[config.mk]
export PLATFORM = ihp-sg13g2
export DESIGN_NAME = reg_out
export DESIGN_NICKNAME = d
export VERILOG_FILES = /design/src/rtl/reg_out.sv
export SDC_FILE = /design/constraint.sdc
export NUM_CORES = 1
export LEC_CHECK = 0
export BUFFER_PORTS_ARGS = -buffer_cell sg13g2_buf_2
export CORE_MARGIN = 25
export CORE_UTILIZATION = 29
export DETAILED_ROUTE_END_ITERATION = 10
export SYNTH_ARGS = -nofsm -noshare
export SYNTH_HDL_FRONTEND = slang
export SYNTH_SLANG_ARGS = --single-unit
[constraint.sdc]
create_clock -name clk -period 1.55 [get_ports clk]
set_input_delay 0.155 -clock clk [delete_from_list [all_inputs] [get_ports clk]]
set_output_delay 0.155 -clock clk [all_outputs]
set_load 0.02 [all_outputs]
[src/rtl/reg_out.sv]
// SAP-1 output register: captures the bus on load and drives binary, BCD and
// three-digit seven-segment views of the held value.
module reg_out #(
  parameter bit SEG_ACTIVE_LOW = 1'b0
) (
  input  logic       clk,
  input  logic       rst,
  input  logic       load,
  input  logic [7:0] bus,
  output logic [7:0] out,
  output logic       updated,
  output logic [3:0] dec_hund,
  output logic [3:0] dec_tens,
  output logic [3:0] dec_ones,
  output logic [6:0] seg_hund,
  output logic [6:0] seg_tens,
  output logic [6:0] seg_ones
);

  localparam int unsigned DATA_W = 8;
  localparam int unsigned BCD_W  = 12;
  localparam logic [6:0]  SEG_INV = SEG_ACTIVE_LOW ? 7'h7F : 7'h00;

  logic [BCD_W-1:0] bcd;
  logic [6:0]       raw_hund;
  logic [6:0]       raw_tens;
  logic [6:0]       raw_ones;
  logic             blank_hund;
  logic             blank_tens;

  // Active-high {g,f,e,d,c,b,a} pattern; codes above 9 are dark.
  function automatic logic [6:0] seg_decode(input logic [3:0] digit);
    logic [6:0] seg;
    case (digit)
      4'd0:    seg = 7'b0111111;
      4'd1:    seg = 7'b0000110;
      4'd2:    seg = 7'b1011011;
      4'd3:    seg = 7'b1001111;
      4'd4:    seg = 7'b1100110;
      4'd5:    seg = 7'b1101101;
      4'd6:    seg = 7'b1111101;
      4'd7:    seg = 7'b0000111;
      4'd8:    seg = 7'b1111111;
      4'd9:    seg = 7'b1101111;
      default: seg = 7'b0000000;
    endcase
    return seg;
  endfunction

  // Capture register; reset wins over load.
  always_ff @(posedge clk) begin
    if (rst) begin
      out     <= 8'h00;
      updated <= 1'b0;
    end else begin
      if (load) begin
        out <= bus;
      end
      updated <= load;
    end
  end

  // Double dabble; the hundreds digit never exceeds 2 so it needs no correction.
  always_comb begin
    bcd = '0;
    for (int i = DATA_W - 1; i >= 0; i--) begin
      if (bcd[3:0] >= 4'd5) bcd[3:0] = bcd[3:0] + 4'd3;
      if (bcd[7:4] >= 4'd5) bcd[7:4] = bcd[7:4] + 4'd3;
      bcd = {bcd[BCD_W-2:0], out[i]};
    end
  end

  assign dec_hund = bcd[11:8];
  assign dec_tens = bcd[7:4];
  assign dec_ones = bcd[3:0];

  assign raw_hund   = seg_decode(dec_hund);
  assign raw_tens   = seg_decode(dec_tens);
  assign raw_ones   = seg_decode(dec_ones);
  assign blank_hund = (dec_hund == 4'd0);
  assign blank_tens = blank_hund && (dec_tens == 4'd0);

  // Leading-zero blanking first, then optional polarity inversion.
  assign seg_hund = (blank_hund ? 7'b0000000 : raw_hund) ^ SEG_INV;
  assign seg_tens = (blank_tens ? 7'b0000000 : raw_tens) ^ SEG_INV;
  assign seg_ones = raw_ones ^ SEG_INV;

endmodule

==> reports/qor.csv, run 1 <==
metric,value,unit
dr_wl_metal4,390,um
core-area,9160,um^2
dieArea,21700,um^2
wl_per_cell,20.1,um
ir_drop,0.00287,V
cts_tree,done,
register_area,448,um^2
grt_overflow,0,
die_w,147,um
vias,2124,
worst_ep_required_time,1.39,ns
cp-start-kind,flip-flop,
grt_max_degree,9,
synth.cell_area,2750,um^2
max_cap_viol_count,0,
post-route-util,0.457,
worstSkewPairLatency,0.16,ns
finalPower,1.22,mW
grt_setup_unrepaired,yes,
totalNegativeSetupSlack,-4.41,ns
antenna_cells,0,
antenna_left,0,
antenna_found_initial,0,
drv_fanout,0,
wl_metal2,4180,um
slew_headroom,0.920,
track_usage,0.0446,
leakage,335,nW
fp.dieH,147,um
status,finished with violations,
start_util,0.300,
cts.sinks,9,
fin_nets,400,
finalHoldViolCount,0,
syn_area_per_cell,10.9,um^2
timing.fmax,0.535,GHz
arrival,1.71,ns
place_hpwl,6140,um
end_kind,primary output,
synth_top_area_share,0.160,
critPathKind,flip-flop to primary output,
route.detailed.drc,0,
post-route-period-util,1.21,
syn_inst,252,
synthTopCellsByArea,"dfrbpq_1 (16%), a21oi_1 (8.6%), nand2b_1 (6.6%), nor2_1 (6.6%), nand2_1 (6.3%)",
grt_pass1_wl,11600,um
clock_skew,0,ns
htreeDepth,1,
synthTopCellsByCount,"a21oi_1 (26), nor2_1 (25), nand2_1 (24), nand2b_1 (20), o21ai_1 (19)",
yosys_warnings,1,
finalWorstSetupSlack,-0.319,ns
synth_ff_type,dfrbpq_1,
placementRows,25,
yosysTopAreaCell,dfrbpq_1,
timing.hold.ws,0.136,ns
setup_viol_count_final,19,
n_fill_cell,598,
fin_cells,388,
wl_metal3,3230,um
drive_gt1_frac,0.289,
io_pins,53,
grt_pass1_vias,2003,
synth-seq-cells,9,
synth_cell_types,35,
wirelength,7800,um
dr.pass1.iters,4,
clockBufferDepth,2,
dp_cells,366,
seq_area_frac_synth,0.160,
yosysMostFrequentCell,a21oi_1,
drt_iter0_markers,117,
power_density,291,nW/um^2
fin_crit,1.87,ns
multi_input_area,1960,um^2
slew_viol_final,0,
path_max_fanout,8,
clk_transition_reported_paths,0.04,ns
hp-class,primary input to flip-flop,
cts_buffers,3,
violations,setup timing,
cts_root_buf,buf_4,
tapCellCount,0,
worst_slew_pin_slew,0.201,ns
hold_buffers,0,
via_per_inst,5.47,
gp_congestion,0.526,
area_growth,52.0,%
portBuffers,49,
[per-layer routing]
layer	GRT usage	share of wire
Metal4	0	0.050
Metal5	0	0
Metal3	0.0705	0.41
Metal2	0.113	0.54
[power breakdown]
part	total [mW]	internal, mW	switching [mW]
Combinational	0.755	0.386	0.369
Clock	0.123	0.0727	0.0497
Sequential	0.339	0.329	0.00999
[layout by cell type, fill, tap and decap left out, drive strengths merged, types with 2 or more instances in the layout]
cell / instances
nand2b: 20
nor4: 2
nand4: 2
mux2: 4
nor2b: 12
tiehi: 9
a21oi: 26
a22oi: 10
buf: 155
inv: 14
nand2: 25
a221oi: 5
tielo: 3
xnor2: 6
dfrbpq: 9
and2: 12
nor2: 26
nor3: 9
nand3: 13
a21o: 4
o21ai: 19
[layout make-up]
class                      instances  area share
timing repair buffer             152       0.372
clock buffer                       3      0.0104
inverter                          13      0.0195
tie                               12      0.0208
sequential                         9       0.107
multi-input combinational        198       0.469
clock inverter                     1     0.00130
[sequential cells by signal (all words and copies together) (netlist names)]
signal   flops
out          8
updated      1
[metrics by stage]
| stage | setup slack (ns) | area, um^2 |
|---|---|---|
| detailed placement | -0.0821 | 3660 |
| CTS | -0.237 | 3960 |
| floorplan | 0.00213 | 2830 |
| global route | -0.416 | 4180 |
| finish | -0.319 | 4180 |
| global placement | -0.0645 | 3660 |
[what timing repair did]
item,4_1_cts,5_1_grt
setup buffers,13,8
gates resized for setup,24,26
pin swaps,16,25
setup endpoints to repair,19,20
[final timing paths]
| check | start | to | slack (ns) | cells past startpoint |
|---|---|---|---|---|
| worst min register to register | out[1]$_SDFFE_PP0P_ | out[1]$_SDFFE_PP0P_ | 0.34 | 2 |
| worst min-delay path | rst | out[0]$_SDFFE_PP0P_ | 0.14 | 2 |
| worst max-delay path | out[3]$_SDFFE_PP0P_ | seg_tens[0] | -0.32 | 11 |
| worst max register to register | out[5]$_SDFFE_PP0P_ | out[5]$_SDFFE_PP0P_ | 0.86 | 5 |
[worst max-delay path: stages (launching register included)]
cell and delay [ns]:
dfrbpq_2 0.23, buf_8 0.10, nand2b_1 0.11, xnor2_1 0.11, a221oi_1 0.20, a22oi_1 0.16, buf_1 0.10, o21ai_1 0.17
buf_8 0.13, and2_1 0.09, nor2_1 0.04, buf_2 0.10
[kinds of logic after synthesis]
kind of cell	count (synthesis)	synth area share
XOR/XNOR	6	0.0316
flip-flops	9	0.160
buffers and inverters	43	0.148
AND/OR/NAND/NOR	124	0.395
AO/OA/AOI/OAI	64	0.233
other	2	0.00527
multiplexers	4	0.0270
(Power assumes the default switching activity.)
==> run 2: changes to the inputs <==
--- a/config.mk
+++ b/config.mk
@@ -6,7 +6,7 @@
 export NUM_CORES = 1
 export LEC_CHECK = 0
 export BUFFER_PORTS_ARGS = -buffer_cell sg13g2_buf_2
-export CORE_MARGIN = 25
+export CORE_MARGIN = 24
 export CORE_UTILIZATION = 29
 export DETAILED_ROUTE_END_ITERATION = 10
 export SYNTH_ARGS = -nofsm -noshare
==> run 2 against run 1 <==
Effect of this change: the run still ends with setup timing unresolved; combinational power increased by 5.6%; largest cell class unchanged; die area decreased by 2.7%; count of clock-buffer cells in the layout unchanged; sequential power about the same; via count decreased by 0.19%; sequential share of layout area decreased by 0.28 points; critical path depth increased by 2.
==> reports/qor.csv, run 2 (same netlist as run 1, synthesis figures left out) <==
metric,value,unit,change
cts_tree,done,,
totalNegativeSetupSlack,-3.98,ns,+0.433 ns
antenna_found_initial,0,,unchanged
worstSkewPairLatency,0.16,ns,about the same
placementRows,25,,unchanged
track_usage,0.0481,,+0.00355
violations,setup timing,,
crit_family,compound AO/OA/AOI/OAI gates,,
via_per_inst,5.48,,about the same
core-area,9160,um^2,unchanged
largest_reg_flops,8,,unchanged
antenna_cells,0,,unchanged
slew_viol_final,0,,unchanged
mostFrequentLayoutCells,"buf_1 (67), buf_2 (57), buf_8 (26)",,
crit_slowest_cell,dfrbpq_2,,
place_hpwl,6370,um,+3.8%
fin_crit,1.83,ns,-0.0403 ns
worst_slew_pin_slew,0.219,ns,+0.0177 ns
io_pins,53,,unchanged
setup_viol_count_final,18,,-1
power_density,293,nW/um^2,+0.65%
pre_cts_ws,-0.163,ns,-0.0805 ns
path_max_fanout,5,,-3
max_cap_viol_count,0,,unchanged
wirelength,8150,um,+4.5%
cts_buffers,3,,unchanged
drv_fanout,0,,unchanged
drt_iter0_markers,217,,+85%
wl_per_cell,21.1,um,+4.8%
post-route-util,0.471,,+0.0141
mostFrequentLayoutCell,buf_1,,
status,finished with violations,,
vias,2120,,-0.19%
wl_metal2,4550,um,+8.8%
finalWorstSetupSlack,-0.279,ns,+0.0403 ns
clk_transition_reported_paths,0.04,ns,about the same
grt_max_degree,9,,unchanged
crit_top_cell,buf_2,,
ir_drop,0.00263,V,-8.1%
worst_ep_required_time,1.39,ns,about the same
cp-start-kind,flip-flop,,
dr_wl_metal4,302,um,-23%
critPathKind,flip-flop to primary output,,
fin_nets,399,,-0.25%
grt_pass1_wl,12400,um,+6.9%
arrival,1.67,ns,-0.04 ns
antenna_left,0,,unchanged
reg_top3,"out (8), updated (1)",,
fin_area,4310,um^2,+3.1%
end_kind,primary output,,
portBuffers,49,,unchanged
cts_root_buf,buf_4,,
n_fill_cell,587,,-1.8%
wl_metal3,3300,um,+2.3%
clockBufferDepth,2,,unchanged
drive_gt1_frac,0.339,,+0.0498
clock_skew,0,ns,unchanged
regMostFlops,out,,
dr.pass1.iters,4,,unchanged
timing.hold.ws,0.132,ns,-0.00359 ns
dpl-instance-area,3670,um^2,+0.20%
tapCellCount,0,,unchanged
route.detailed.drc,0,,unchanged
post-route-period-util,1.18,,-0.0260
crit_buf_inv,5,,+1
start_util,0.300,,unchanged
grt_overflow,0,,unchanged
area_growth,56.7,%,
die_w,145,um,-1.4%
htreeDepth,1,,unchanged
timing.fmax,0.547,GHz,+2.2%
fp.dieH,145,um,-1.4%
grt_pass1_vias,2106,,+5.1%
gp_congestion,0.513,,-2.3%
max_stage_delay,0.22,ns,about the same
slew_headroom,0.913,,-0.00707
crit_chain,"buf_2, and2_2, and2_2, a221oi_1, a22oi_1, buf_2, buf_2, nand2b_2, nand2_2, buf_1, a221oi_1, a21o_1, buf_8",,
grt_setup_unrepaired,yes,,
hp-class,primary input to flip-flop,,
dieArea,21100,um^2,-2.7%
cts.sinks,9,,unchanged
finalHoldViolCount,0,,unchanged
leakage,333,nW,-0.61%
-- run 2: changes by cell type in the layout (fill, tap and decap cells not counted), sizes merged --
cell / before / now
buf: 155 / 154
-- run 2: worst reg2reg max path, stage by stage (launching register included) --
cell	delay, ns
dfrbpq_2	0.23
buf_4	0.14
buf_1	0.09
nand2b_1	0.06
a21oi_1	0.08
-- run 2: stage by stage --
stage / total power [mW] / std cells
after floorplan: 0.700 / 262
after global placement: 0.911 / 367
after detailed placement: 0.919 / 367
after CTS: 1.08 / 380
after global routing: 1.34 / 387
final: 1.26 / 387
-- run 2: worst paths after layout --
check,end,slack [ns],from,cells past startpoint
worst max-delay path,seg_ones[5],-0.28,out[5]$_SDFFE_PP0P_,13
worst min register to register,out[1]$_SDFFE_PP0P_,0.35,out[1]$_SDFFE_PP0P_,2
worst max register to register,out[2]$_SDFFE_PP0P_,0.83,out[2]$_SDFFE_PP0P_,4
worst min-delay path,out[1]$_SDFFE_PP0P_,0.13,rst,2
-- run 2: cell type report --
type | count | area [um^2] | share of cell area
multi-input combinational | 198 | 2010 | 0.465
tie | 12 | 87.1 | 0.0202
inverter | 13 | 88.9 | 0.0206
clock inverter | 1 | 5.44 | 0.00126
timing repair buffer | 151 | 1630 | 0.378
sequential | 9 | 450 | 0.104
clock buffer | 3 | 43.5 | 0.0101
-- run 2: repair_timing --
item / in CTS / in global routing
pin swaps: 12 / 29
resized for setup: 21 / 53
hold buffers: 0 / 0
setup buffers: 9 / 11
hold endpoints to repair: 0 / 0
endpoints found under the setup margin: 20 / 21
-- run 2: per-layer routing --
layer | track usage | vias to the layer above | share of wire
Metal5 | 0 | - | 0
Metal4 | 0 | 0 | 0.037
Metal3 | 0.0745 | 66 | 0.40
Metal2 | 0.124 | 948 | 0.56
Metal1 | - | 1106 | -
-- run 2: power by group --
part / total, mW / switching [mW] / internal [mW]
clock network: 0.125 / 0.0518 / 0.0728
registers: 0.341 / 0.0116 / 0.330
logic: 0.797 / 0.379 / 0.418
